$ cat src/rtl/motor602_dt_pkg.sv
// Shared definitions for the motor602 dead-time inserter: phase FSM state
// encoding, the default dead time and the phase index constants.
package motor602_dt_pkg;

    typedef enum logic [1:0] {
        DT_OFF = 2'b00,
        DT_HON = 2'b01,
        DT_LON = 2'b10
    } dtState_t;

    localparam int DEAD_CYC_DEF = 20;
    localparam int NUM_PH       = 3;
    localparam int SHOOT_CNT_W  = 8;

    localparam int PH_A = 0;
    localparam int PH_B = 1;
    localparam int PH_C = 2;

    // Number of phases raising a new shoot-through event in one cycle.
    function automatic logic [1:0] countOnes3(input logic [2:0] v);
        return {1'b0, v[0]} + {1'b0, v[1]} + {1'b0, v[2]};
    endfunction

endpackage

$ cat src/rtl/motor602_dt_phase.sv
// One phase of the dead-time inserter: OFF/HON/LON state machine, the
// dead-time counter that gates every on-entry, and the sticky fault flag.
module motor602_dt_phase
    import motor602_dt_pkg::*;
#(
    parameter int DEAD_CYC = DEAD_CYC_DEF,
    parameter int CNT_W    = 8
) (
    input  logic clkI,
    input  logic rstI,
    input  logic enableI,
    input  logic clearI,
    input  logic hReqI,
    input  logic lReqI,
    output logic hGateO,
    output logic lGateO,
    output logic faultO,
    output logic dtBusyO
);

    localparam logic [CNT_W-1:0] DT_LOAD = CNT_W'(DEAD_CYC - 1);

    dtState_t         state;
    logic [CNT_W-1:0] dtCnt;
    logic             fault;

    logic shoot;
    logic dtDone;
    logic hOnOk;
    logic lOnOk;
    logic hOffReq;
    logic lOffReq;

    assign shoot   = hReqI & lReqI;
    assign dtDone  = (dtCnt == '0);
    assign hOnOk   = hReqI & ~lReqI & dtDone & enableI & ~fault;
    assign lOnOk   = lReqI & ~hReqI & dtDone & enableI & ~fault;
    assign hOffReq = ~hReqI | lReqI | ~enableI | shoot;
    assign lOffReq = ~lReqI | hReqI | ~enableI | shoot;

    // A reversal can only go through OFF, so every turn-on sees the full
    // dead time reloaded on the edge that left the previous on-state.
    always_ff @(posedge clkI) begin
        if (rstI) begin
            state <= DT_OFF;
            dtCnt <= DT_LOAD;
            fault <= 1'b0;
        end else begin
            if (shoot) begin
                fault <= 1'b1;
            end else if (clearI) begin
                fault <= 1'b0;
            end

            case (state)
                DT_OFF: begin
                    if (hOnOk) begin
                        state <= DT_HON;
                    end else if (lOnOk) begin
                        state <= DT_LON;
                    end else if (!dtDone) begin
                        dtCnt <= dtCnt - CNT_W'(1);
                    end
                end
                DT_HON: begin
                    if (hOffReq) begin
                        state <= DT_OFF;
                        dtCnt <= DT_LOAD;
                    end
                end
                DT_LON: begin
                    if (lOffReq) begin
                        state <= DT_OFF;
                        dtCnt <= DT_LOAD;
                    end
                end
                default: begin
                    state <= DT_OFF;
                    dtCnt <= DT_LOAD;
                end
            endcase
        end
    end

    assign hGateO  = (state == DT_HON);
    assign lGateO  = (state == DT_LON);
    assign faultO  = fault;
    assign dtBusyO = (state == DT_OFF) & ~dtDone;

endmodule

$ cat src/rtl/motor602_deadtime.sv
// Three-phase dead-time inserter and shoot-through guard with a saturating
// count of shoot-through events across all phases.
module motor602_deadtime
    import motor602_dt_pkg::*;
#(
    parameter int DEAD_CYC = DEAD_CYC_DEF,
    parameter int CNT_W    = 8
) (
    input  logic                   clkI,
    input  logic                   rstI,
    input  logic                   enableI,
    input  logic                   clearI,
    input  logic [NUM_PH-1:0]      hReqI,
    input  logic [NUM_PH-1:0]      lReqI,
    output logic [NUM_PH-1:0]      hGateO,
    output logic [NUM_PH-1:0]      lGateO,
    output logic [NUM_PH-1:0]      faultO,
    output logic [NUM_PH-1:0]      dtBusyO,
    output logic [SHOOT_CNT_W-1:0] shootCntO
);

    localparam logic [SHOOT_CNT_W:0] CNT_MAX = {1'b0, {SHOOT_CNT_W{1'b1}}};

    logic [NUM_PH-1:0]      shoot;
    logic [NUM_PH-1:0]      shootPrev;
    logic [NUM_PH-1:0]      shootRise;
    logic [SHOOT_CNT_W:0]   cntSum;
    logic [SHOOT_CNT_W-1:0] shootCnt;

    assign shoot     = hReqI & lReqI;
    assign shootRise = shoot & ~shootPrev;
    assign cntSum    = {1'b0, shootCnt} + (SHOOT_CNT_W + 1)'(countOnes3(shootRise));

    motor602_dt_phase #(
        .DEAD_CYC (DEAD_CYC),
        .CNT_W    (CNT_W)
    ) phaseA (
        .clkI    (clkI),
        .rstI    (rstI),
        .enableI (enableI),
        .clearI  (clearI),
        .hReqI   (hReqI[PH_A]),
        .lReqI   (lReqI[PH_A]),
        .hGateO  (hGateO[PH_A]),
        .lGateO  (lGateO[PH_A]),
        .faultO  (faultO[PH_A]),
        .dtBusyO (dtBusyO[PH_A])
    );

    motor602_dt_phase #(
        .DEAD_CYC (DEAD_CYC),
        .CNT_W    (CNT_W)
    ) phaseB (
        .clkI    (clkI),
        .rstI    (rstI),
        .enableI (enableI),
        .clearI  (clearI),
        .hReqI   (hReqI[PH_B]),
        .lReqI   (lReqI[PH_B]),
        .hGateO  (hGateO[PH_B]),
        .lGateO  (lGateO[PH_B]),
        .faultO  (faultO[PH_B]),
        .dtBusyO (dtBusyO[PH_B])
    );

    motor602_dt_phase #(
        .DEAD_CYC (DEAD_CYC),
        .CNT_W    (CNT_W)
    ) phaseC (
        .clkI    (clkI),
        .rstI    (rstI),
        .enableI (enableI),
        .clearI  (clearI),
        .hReqI   (hReqI[PH_C]),
        .lReqI   (lReqI[PH_C]),
        .hGateO  (hGateO[PH_C]),
        .lGateO  (lGateO[PH_C]),
        .faultO  (faultO[PH_C]),
        .dtBusyO (dtBusyO[PH_C])
    );

    // Only new shoot-through events count, one per phase, so a held
    // overlap registers once and the total sticks at full scale.
    always_ff @(posedge clkI) begin
        if (rstI) begin
            shootPrev <= '0;
            shootCnt  <= '0;
        end else begin
            shootPrev <= shoot;
            if (cntSum > CNT_MAX) begin
                shootCnt <= CNT_MAX[SHOOT_CNT_W-1:0];
            end else begin
                shootCnt <= cntSum[SHOOT_CNT_W-1:0];
            end
        end
    end

    assign shootCntO = shootCnt;

endmodule

$ cat config.mk
export PLATFORM = asap7
export DESIGN_NAME = motor602_deadtime
export DESIGN_NICKNAME = d
export VERILOG_FILES = /design/src/rtl/motor602_dt_pkg.sv /design/src/rtl/motor602_dt_phase.sv /design/src/rtl/motor602_deadtime.sv
export SDC_FILE = /design/constraint.sdc
export NUM_CORES = 1
export LEC_CHECK = 0
export BUFFER_PORTS_ARGS = -buffer_cell BUFx2_ASAP7_75t_R
export CAP_MARGIN = 20
export CORE_ASPECT_RATIO = 1.2
export CORE_MARGIN = 1
export CORE_UTILIZATION = 45
export CORNER = BC
export CTS_CLUSTER_DIAMETER = 20
export DETAILED_ROUTE_END_ITERATION = 8
export PLACE_DENSITY_LB_ADDON = 0.12
export SYNTH_ARGS = -nofsm -noshare
export SYNTH_HDL_FRONTEND = slang
export SYNTH_HIERARCHICAL = 1
export SYNTH_MINIMUM_KEEP_SIZE = 0
export SYNTH_SLANG_ARGS = --single-unit
$ cat constraint.sdc
# times in ps, capacitances in fF
create_clock -name clkI -period 330 [get_ports clkI]
set_input_delay 33 -clock clkI [delete_from_list [all_inputs] [get_ports clkI]]
set_output_delay 33 -clock clkI [all_outputs]
set_load 5 [all_outputs]
Word-level counts from Yosys, hierarchy flattened
Cells that the tools add are included.
{"block": "totals", "reg_bits": 44, "output_inout_bits": 20, "in_bits": 10, "word_cells": 159}
{"block": "op_classes", "bitwise": 64, "add_sub_neg": 6, "n_reduce_logical": 15, "n_lt_le_gt_ge": 1, "mux": 38, "n_eq_ne": 24}
{"op": "$mux 8", "count": 16}
{"op": "$pmux 8 s3", "count": 3}
{"op": "$and 1x1->1", "count": 30}
{"op": "$ne 2x2->1 const B", "count": 15}
{"op": "$logic_not 8->1", "count": 3}
{"op": "$mux 2", "count": 12}
{"op": "$sub 8x1->8 const B", "count": 3}
{"op": "$or 1x1->1", "count": 18}
{"op": "$pmux 2 s3", "count": 3}
{"op": "$reduce_and 5->1", "count": 3}
{"op": "$not 1->1", "count": 13}
{"op": "$add 8x2->9", "count": 1}
{"op": "$gt 9x8->1 const B", "count": 1}
{"op": "$ne 3x1->1 const B", "count": 3}
{"op": "$reduce_and 3->1", "count": 3}
{"op": "$and 3x3->3", "count": 2}
{"op": "$eq 2x1->1 const B", "count": 3}
{"op": "$eq 2x2->1 const B", "count": 3}
{"op": "$logic_not 2->1", "count": 3}
{"op": "$reduce_bool 2->1", "count": 3}
{"op": "$mux 1", "count": 4}
{"op": "$not 3->3", "count": 1}
{"op": "$add 1x1->2", "count": 1}
{"op": "$add 2x1->2", "count": 1}

Depth between registers and ports, before layout
Gate-level depths: netlist (run 1).
{"block": "logic_depth", "depth_word": 8, "ltp_mapped": 10}

By module
The synthesis (run 1) kept the hierarchy.
{"mod": "motor602_dt_phase", "seq_area_each_um2": 3.208, "cells_each": 83, "area_each_um2": 9.958, "instances": 3}
{"mod": "motor602_deadtime", "seq_area_each_um2": 3.208, "cells_each": 57, "area_each_um2": 7.480, "instances": 1}

Worst setup path after synthesis (run 1)
Ideal clock, no wire load.
{"block": "synth_timing", "path_kind": "register to register", "start": "reg shootPrev[0]", "end": "reg shootCnt[1], in the netlist shootCntO[1]", "path_buffers": 1, "path_stages_with_launch": 11, "arrival_ps": 243.1, "t_required_ps": 315.7, "slack_ps": 72.5, "period_less_slack_ps": 257.5, "path_cell_list": "DFFHQNx1 AND3x1 INVx1 FAx1 NAND2x1 FAx1 INVx2 OR3x2 OR5x1 BUFx6f AOI21x1"}
{"block": "synth_via", "elab_chain_len": 7}
{"element": "from (decl)", "line": "motor602_deadtime.sv:25", "source": "logic [NUM_PH-1:0] shootPrev;"}
{"element": "from (signal assigned)", "line": "motor602_deadtime.sv:89", "source": "shootPrev <= shoot;"}
{"element": "$not 3->3 (*)", "line": "motor602_deadtime.sv:31", "source": "assign shootRise = shoot & ~shootPrev;"}
{"element": "$and 3x3->3 (*)", "line": "motor602_deadtime.sv:31"}
{"element": "$add 1x1->2 (*)", "line": "motor602_dt_pkg.sv:21", "source": "return {1'b0, v[0]} + {1'b0, v[1]} + {1'b0, v[2]};"}
{"element": "$add 2x1->2 (*)", "line": "motor602_dt_pkg.sv:21"}
{"element": "$add 8x2->9 (*)", "line": "motor602_deadtime.sv:32", "source": "assign cntSum = {1'b0, shootCnt} + (SHOOT_CNT_W + 1)'(countOnes3(shootRise));"}
{"element": "$gt 9x8->1", "line": "motor602_deadtime.sv:90", "source": "if (cntSum > CNT_MAX) begin"}
{"element": "$mux 8 (*)", "line": "motor602_deadtime.sv:90"}
{"element": "to (signal assigned)", "line": "motor602_deadtime.sv:91", "source": "shootCnt <= CNT_MAX[SHOOT_CNT_W-1:0];"}
{"element": "to (signal assigned)", "line": "motor602_deadtime.sv:93", "source": "shootCnt <= cntSum[SHOOT_CNT_W-1:0];"}
{"element": "to (decl)", "line": "motor602_deadtime.sv:28", "source": "logic [SHOOT_CNT_W-1:0] shootCnt;"}
Mark *: on every way between the ends. The rest lies on a longest branch, timed or not.
A chain may end at the register's enable or synchronous reset.

Worst setup path in the final report (run 1)
{"block": "layout_timing", "start": "reg shootPrev[2]", "end": "reg shootCnt[1], in the netlist shootCntO[1]"}
{"block": "layout_via", "elab_chain_len": 6}
{"element": "$not 3->3 (*)", "line": "motor602_deadtime.sv:31"}
{"element": "$and 3x3->3 (*)", "line": "motor602_deadtime.sv:31"}
{"element": "$add 2x1->2 (*)", "line": "motor602_dt_pkg.sv:21"}
{"element": "$add 8x2->9 (*)", "line": "motor602_deadtime.sv:32"}
{"element": "$gt 9x8->1", "line": "motor602_deadtime.sv:90"}
{"element": "$mux 8 (*)", "line": "motor602_deadtime.sv:90"}
Marked as above.

==> reports/summary.txt, run 1 <==
Placer Congestion: 0.5227
Final Cycle Share: 0.8284
FF-to-FF setup slack: 57 ps
post-CTS resize count: 0
Chip Height: 11.98 um
# diodes: 0
syn nets: 318
Worst-Margin Slew: 77.05 ps
post-route ant nets: 0
P_leak: 26.59 nW
worst hold stages: 2
TritonCTS Buffers: 5
CTS sink cnt: 44
clock insertion delay at the later pin of the skew report: 42 ps
syn_area_per_cell: 0.1221 um^2
# IOs: 30
Layout area overhead: 10.07%
minimum clock period: 273.4 ps
Hold Crit Class: input pin to flip-flop
most common cell after layout, fill and taps aside: INVx1
die area: 123.6 um^2
via count: 2,597
DRC Markers: 0
Syn Std Cell Area: 37.35 um^2
vias in the first global route: 2,452
most frequent cells in the layout: INVx1, DFFHQNx1, BUFx2
Crit Path Category: flip-flop to flip-flop
largest net degree at the start of global routing: 25
power per cell area: 9352 nW/um^2
initial drt markers: 67
element type at the critical path end: flip-flop
drt wl/cell: 1.592 um
Max IR drop VDD: 2427 uV
Layout Skew: 3.580 ps
H-tree depth: 2
net count reported at finish: 344
Final setup violation count: 0
Yosys Warn Count: 35
worst hold margin: 3.157 ps
port bufs: 29
clock slew at reported path FFs: 30 ps
Max clock buf depth: 2
CP arrival: 303 ps
final hold vios: 0
Max transition margin: 0.7592
Reg2Reg Depth: 9
RSZ-0062 raised after global routing: false
Global Route Usage Sum: 0.06561
Fin Setup TNS: 0 ps
# rows: 36
synth unique cells: 34
status: finished, final reports clean
Max Slew Vio Count: 0
Seq/Total Area, Yosys: 0.3435
Die Wd: 10.32 um
detailed placer's ending HPWL: 472.3 um
startpoint types: flip-flop
final WL: 643 um
synthesized netlist cell count: 306
fmax: 3658 MHz
Critical Path Fanout Max: 5
post-placement cell count: 397
postcts setup bufs: 0
Util after Layout: 0.5120
DR vias/cell: 6.428
#FFs+latches synth: 44
Filler cells: 439
maximum capacitance violations: 0
GRT Residual Overflow: 0
Worst Path Required: 360 ps
DR pass1 iterations: 3
first-pass GRT wire length: 1092 um
cts hold-fix bufs: 0
initial cell density of the core: 0.4651
CTS root buf: BUFx2
CTS tree: built
Layout Cells excl Fill: 404
core area: 80.31 um^2
share of layout cells above drive strength 1: 0.3193
cell usage after synthesis, drive strengths merged:
cell type	instances	share of area
BUF	11	0.030
OR2	10	0.026
AOI21	13	0.041
XNOR2	2	0.0086
AND5	6	0.033
OA211	7	0.022
FA	2	0.011
NOR2	10	0.023
AND3	21	0.052
OR4	9	0.027
XOR2	1	0.0043
OAI21	6	0.019
NAND2	20	0.052
AO221	3	0.013
AND4	9	0.025
OR5	1	0.0031
AO21	23	0.054
OA21	9	0.025
AND2	12	0.028
DFFHQN	44	0.34
OR3	25	0.060
OAI22	3	0.012
INV	53	0.062
AO32	3	0.0094
AO31	3	0.019
worst max-delay path, cell delays in order (launching register included):
cell	delay, ps
DFFHQNx1	40
AND3x1	18
INVx1	8
FAx1	46
NAND2x1	13
FAx1	31
INVx2	10
OR3x2	30
OR5x1	52
AOI21x1	14
sequential cells by signal, indices dropped and copies added (netlist names):
name	cells
phaseC/faultO	1
shootCntO	8
phaseC/state	2
phaseA/dtCnt	8
shootPrev	3
phaseA/state	2
phaseA/faultO	1
phaseB/faultO	1
phaseB/state	2
phaseB/dtCnt	8
phaseC/dtCnt	8
metrics by stage:
stage | worst slack [ps] | cell area [um^2] | power [W]
final | 56.64 | 41.12 | 0.0003845
after floorplan | 72.52 | 37.35 | 0.0002786
after global placement | 46.93 | 40.52 | 0.0002908
after global routing | 47.41 | 41.12 | 0.0003959
after CTS | 57.11 | 41.12 | 0.0003862
after detailed placement | 43.77 | 40.52 | 0.0002910
logic make-up (layout without fill, tap and decap cells):
| group | count (synthesis) | in the layout | share of synthesized area |
|---|---|---|---|
| AOI/OAI and AO/OA | 70 | 70 | 0.2123 |
| xor gates and xnor gates | 3 | 3 | 0.01288 |
| adders and majority gates | 2 | 2 | 0.01093 |
| buffers and inverters | 64 | 90 | 0.09290 |
| DFF | 44 | 44 | 0.3435 |
| and+or+nand+nor | 123 | 123 | 0.3275 |
power breakdown:
part | leakage, nW | total [W] | switching, W | internal [W]
Clock | 0.391 | 0.000102 | 0.0000664 | 0.0000352
Sequential | 6.96 | 0.000219 | 0.00000826 | 0.000211
Combinational | 19.2 | 0.0000637 | 0.0000358 | 0.0000279
per-layer routing:
metal	up-vias	GRT usage	routed length, um
M1	1098	-	-
M2	1384	0.1515	271
M3	99	0.1243	308
M4	16	0.02242	44
M5	0	0.02216	17
M6	0	0	0
M7	-	0	0
worst paths after layout:
check | to | start
setup / recovery | shootCntO[1] | shootPrev[2]
hold / removal | shootPrev[2] | hReqI[2]
setup reg to reg | shootCntO[1] | shootPrev[2]
hold reg to reg | shootCntO[7] | shootCntO[7]
layout make-up:
class | count | area (um^2) | share of cell area
inverter | 53 | 2.333 | 0.05674
tap | 72 | 2.100 | 0.05106
multi-input combinational | 198 | 21.05 | 0.5121
timing repair buffer | 30 | 2.202 | 0.05355
clock buffer | 7 | 0.5978 | 0.01454
sequential | 44 | 12.83 | 0.3121
(Power assumes the default switching activity.)
==> inputs of run 2 (changes only) <==
Settings changed: ABC_AREA from default to 1.
Clock period 330 ps to 234 ps, I/O delays scaled along.
==> run 2 against run 1 <==
  * Worst setup slack worse by 39 ps
  * Combinational power increased by 99%
  * Via count increased by 5.1%
  * Critical path depth is 5 lower
  * Area after synthesis up 20%
  * First-iteration DRC count fell by 76%
  * Highest routed layer unchanged
  * Clock power up 62%
  * Total power rose by 58%
  * Largest power group unchanged
==> reports/summary.txt, run 2 <==
status: finished, final reports clean
pre-CTS setup slack: 3.616 ps
detailed placer's ending HPWL: 532.3 um
port bufs: 29
largest net degree at the start of global routing: 18
Final WS setup: 17.19 ps
FF-to-FF Start: shootPrev[2]
Max clock buf depth: 2
CTS sink cnt: 44
DR pass1 iterations: 2
# IOs: 30
fmax: 4612 MHz
Global Route Usage Sum: 0.06047
syn nets: 378
syn_area_per_cell: 0.1223 um^2
Critical Path Sink: dtBusyO[2]
Chip Height: 12.93 um
Final setup violation count: 0
CTS tree: built
core area: 97.98 um^2
element type at the critical path end: output pin
WP buf/inv: 1
post-CTS resize count: 0
Final Cycle Share: 0.9266
power per cell area: 12,140 nW/um^2
Post-DP Area: 49.16 um^2
Crit Path Category: flip-flop to output pin
most frequent cells in the layout: NAND2x1, INVx1, DFFHQNx1
WL M4: 34 um
FF-to-FF End: shootCntO[4]
M3 wire len: 331 um
WP depth: 4
clock insertion delay at the later pin of the skew report: 43 ps
Filler cells: 561
#FFs+latches synth: 44
initial drt markers: 16
Die Wd: 11.10 um
drt wl/cell: 1.360 um
post-layout power: 0.0006083 W
Crit. Startpoint: phaseC/dtCnt[0]
largest delay contributor family on the critical path: flip-flops
Seq/Total Area, Yosys: 0.2866
Max transition margin: 0.7649
most common cell after layout, fill and taps aside: NAND2x1
Fin Setup TNS: 0 ps
slowest CP cell: DFFHQNx1
DR vias/cell: 5.650
CTS root buf: BUFx4
Post-synth ARST share: 0
die area: 143.5 um^2
largest area contributor in the netlist: DFFHQNx1
# rows: 40
Top Layer Used: M5
Util after Layout: 0.5113
Worst-Margin Slew: 75.25 ps
RSZ-0062 raised after global routing: false
H-tree depth: 2
minimum clock period: 216.8 ps
Placer Congestion: 0.5078
vias in the first global route: 2,720
initial cell density of the core: 0.4568
synthesized netlist cell count: 366
Syn Std Cell Area: 44.76 um^2
Synth area leaders: DFFHQNx1, NAND2x1, AOI21x1
Yosys Warn Count: 35
FF-to-FF setup slack: 20 ps
via count: 2,729
net count reported at finish: 414
DRT M2 WL: 275 um
Layout area overhead: 11.92%
share of layout cells above drive strength 1: 0.2481
Reg2Reg Depth: 9
P_leak: 31.31 nW
final WL: 657 um
area fraction of the dominant cell type after synthesis: 0.2866
CP arrival: 193 ps
final hold vios: 0
post-route ant nets: 0
first-pass GRT wire length: 1140 um
# diodes: 0
Post-synth top cells: NAND2x1, INVx1, DFFHQNx1
startpoint types: flip-flop
Max IR drop VDD: 3701 uV
final instance area: 50.10 um^2
crit-path max cell delay: 49 ps
TritonCTS Buffers: 5
clock slew at reported path FFs: 18 ps
Max Slew Vio Count: 0
Worst Path Required: 211 ps
CP cell instances: NAND2x2, NOR2x2, AOI21x1, BUFx2
DRC Markers: 0
maximum capacitance violations: 0
Critical Path Fanout Max: 6
most common cell in the netlist: NAND2x1
Layout Skew: 2.295 ps
Hold Crit Class: input pin to flip-flop
synth unique cells: 25
Most used DFF post-synth: DFFHQNx1
GRT Residual Overflow: 0
[run 2: cell count changes after synthesis, moves of 8 or more]
| cell | before | now |
|---|---|---|
| NOR2x1 | 10 | 35 |
| NAND3x1 | 0 | 22 |
| OR3x1 | 21 | 0 |
| OAI21x1 | 6 | 18 |
| AND4x1 | 9 | 0 |
| NOR2x2 | 0 | 10 |
| NOR3x1 | 0 | 9 |
| AO21x1 | 23 | 9 |
| NAND2x1 | 17 | 72 |
| AND3x1 | 15 | 3 |
| INVx2 | 1 | 9 |
| AOI21x1 | 13 | 38 |
[run 2: metal layers]
layer	up-vias	GRT usage
M1	1191	-
M2	1444	0.1298
M3	75	0.1256
M4	19	0.02053
M5	0	0.01815
M6	0	0
M7	-	0
[run 2: power by group]
| part | leakage [nW] | internal (W) | total (W) | switching [W] |
|---|---|---|---|---|
| clock | 0.554 | 0.0000726 | 0.000165 | 0.0000926 |
| sequential | 6.97 | 0.000300 | 0.000317 | 0.0000169 |
| combinational | 23.8 | 0.0000524 | 0.000127 | 0.0000741 |
| total | 31.3 | 0.000425 | 0.000608 | 0.000184 |
[run 2: cell families after synthesis]
kind of cell	Yosys count	share of synthesized area
XOR/XNOR	6	0.02182
AO/OA/AOI/OAI	68	0.1704
AND/OR/NAND/NOR	171	0.4244
adder cells (fa/ha/maj)	2	0.009121
flip-flops	44	0.2866
buffers and inverters	75	0.08762
[run 2: how the worst min path moves through the flow]
stage | start | to | slack [ps] | cells past startpoint
floorplan | hReqI[0] | shootPrev[0] | 23 | 1
global placement | lReqI[1] | shootPrev[1] | 46 | 2
detailed placement | lReqI[1] | shootPrev[1] | 46 | 2
CTS | hReqI[1] | shootPrev[1] | 0.8 | 2
global route | hReqI[1] | shootPrev[1] | 0.7 | 2
finish | hReqI[1] | shootPrev[1] | 2 | 2
[run 2: through the flow]
step	std cells	hold WS [ps]
CTS	482	0.8068
detailed placement	473	46.37
global placement	473	46.00
floorplan	366	23.41
global route	483	0.6979
finish	483	2.493
[run 2: repair_timing]
| item | CTS | global route |
|---|---|---|
| setup endpoints to repair | 0 | 6 |
| hold buffers | 1 | 0 |
| hold endpoints to repair | 1 | 0 |
| setup buffers | 0 | 1 |
[run 2: cell type report]
cell class / instances / area (um^2) / share of cell area
inverters: 64 / 3.091 / 0.06170
multi-input cells: 247 / 28.01 / 0.5591
flip-flops and latches: 44 / 12.83 / 0.2561
clock buffers: 8 / 0.7727 / 0.01542
repair buffers: 40 / 3.062 / 0.06112
well taps: 80 / 2.333 / 0.04657
==> inputs of run 3 (changes only) <==
Settings changed: GPL_TIMING_DRIVEN from default to 0.
==> run 3 against run 2 <==
  * Wire length shrank 2.1%
  * Core utilization grew 0.73 points
  * Cell area grew 1.4%
  * Clock power grew 8%
  * Via count shrank 0.95%
  * Critical path type is now flip-flop to flip-flop
  * Largest power group unchanged
  * Highest routed layer unchanged
==> reports/summary.txt, run 3 (same netlist as run 2, synthesis figures left out) <==
worst hold margin: 9.020 ps
TritonCTS Buffers: 5
Critical Path Fanout Max: 3
total net switching power: 0.0001831 W
CP arrival: 264 ps
startpoint types: flip-flop
post-placement cell count: 474
power per cell area: 12,250 nW/um^2
CTS tree: built
clock insertion delay at the later pin of the skew report: 43 ps
element type at the critical path end: flip-flop
net count reported at finish: 424
Final setup violation count: 0
Top Layer Used: M5
GRT Residual Overflow: 0
core area: 97.98 um^2
CTS sink cnt: 44
Layout Skew: 1.742 ps
drt wl/cell: 1.307 um
share of power burned in registers: 0.504
# rows: 40
Gate power share: 0.210
RSZ-0062 raised after global routing: false
# IOs: 30
vias in the first global route: 2,806
share of layout cells above drive strength 1: 0.2646
Layout Cells excl Fill: 492
most frequent cells in the layout: NAND2x1, INVx1, BUFx2
maximum capacitance violations: 0
Max Slew Vio Count: 0
P_leak: 31.94 nW
Crit Path Category: flip-flop to flip-flop
DR pass1 iterations: 2
fmax: 4529 MHz
Layout area overhead: 13.52%
Worst-Margin Slew: 57.38 ps
H-tree depth: 2
# diodes: 0
switch share: 0.2942
final hold vios: 0
initial drt markers: 39
status: finished, final reports clean
M3 wire len: 332 um
detailed placer's ending HPWL: 527.7 um
Placer Congestion: 0.5098
DRT M2 WL: 265 um
clock slew at reported path FFs: 18 ps
die area: 143.5 um^2
Int Pwr: 0.0004393 W
Max IR drop VDD: 3869 uV
Max clock buf depth: 2
minimum clock period: 220.8 ps
first-pass GRT wire length: 1159 um
post-route ant nets: 0
port bufs: 28
worst hold stages: 3
Worst Path Required: 277 ps
largest net degree at the start of global routing: 13
via count: 2,703
Max transition margin: 0.8207
WL M4: 30 um
DR vias/cell: 5.494
Reg2Reg Depth: 9
DRC Markers: 0
initial cell density of the core: 0.4568
Die Wd: 11.10 um
most common cell after layout, fill and taps aside: NAND2x1
Final Cycle Share: 0.9436
CTS root buf: BUFx4
Chip Height: 12.93 um
clock power share: 0.285
Hold Crit Class: input pin to flip-flop
Global Route Usage Sum: 0.06161
final WL: 643 um
==> run 3: area by class of cell <==
class	instances	area (um^2)
fillers	546	47.17
multi-input cells	247	28.01
flip-flops and latches	44	12.83
inverters	64	3.091
repair buffers	39	2.901
well taps	80	2.333
plain buffers	11	0.8311
clock buffers	7	0.8165
==> run 3: critical path, stage by stage, from the launching register on <==
cell and delay (ps):
DFFHQNx1 40, NAND3x1 16, FAx1 47, NAND2x1 23, FAx1 27, BUFx3 23, NAND2x1 15, OAI21x1 10
NAND2x1 11, AOI21x1 9
==> run 3: per-layer routing <==
layer | track usage | up-vias
M7 | 0 | -
M6 | 0 | 0
M5 | 0.01669 | 0
M4 | 0.02363 | 20
M3 | 0.1321 | 47
M2 | 0.1266 | 1427
M1 | - | 1209
==> run 3: final timing paths <==
path                                      start               to  slack [ps]
worst min register to register  phaseA/dtCnt[1]  phaseA/dtCnt[1]          47
worst max-delay path               shootPrev[2]     shootCntO[4]          13
worst max register to register     shootPrev[2]     shootCntO[4]          13
worst min-delay path                       rstI     shootCntO[7]           9
==> run 3: power by group through the flow <==
stage               Clock, W  Combinational, W  Sequential, W
floorplan                  0          0.000102       0.000324
global placement           0          0.000121       0.000325
detailed placement         0          0.000121       0.000325
CTS                 0.000182          0.000127       0.000314
global route        0.000191          0.000138       0.000315
finish              0.000178          0.000131       0.000314
==> run 3: timing repair <==
action                     in CTS  in global routing
setup endpoints to repair       5                  8
gates cloned                    0                  0
pin swaps                       1                  2
hold buffers                    7                  0
resized for setup               0                  0
setup buffers                   1                  3
hold endpoints to repair       21                  0
==> run 3: per-stage QoR <==
stage                power, W  setup WS, ps  TNS, ps  utilization  area, um^2
finish              0.0006224         13.19        0       0.5186       50.81
CTS                 0.0006234        0.3218        0       0.5159       50.55
detailed placement  0.0004464        -26.34   -180.2       0.5015       49.13
floorplan           0.0004264         2.816        0            -       44.76
global placement    0.0004458        -26.01   -177.2       0.5015       49.13
global route        0.0006429         2.968        0       0.5186       50.81
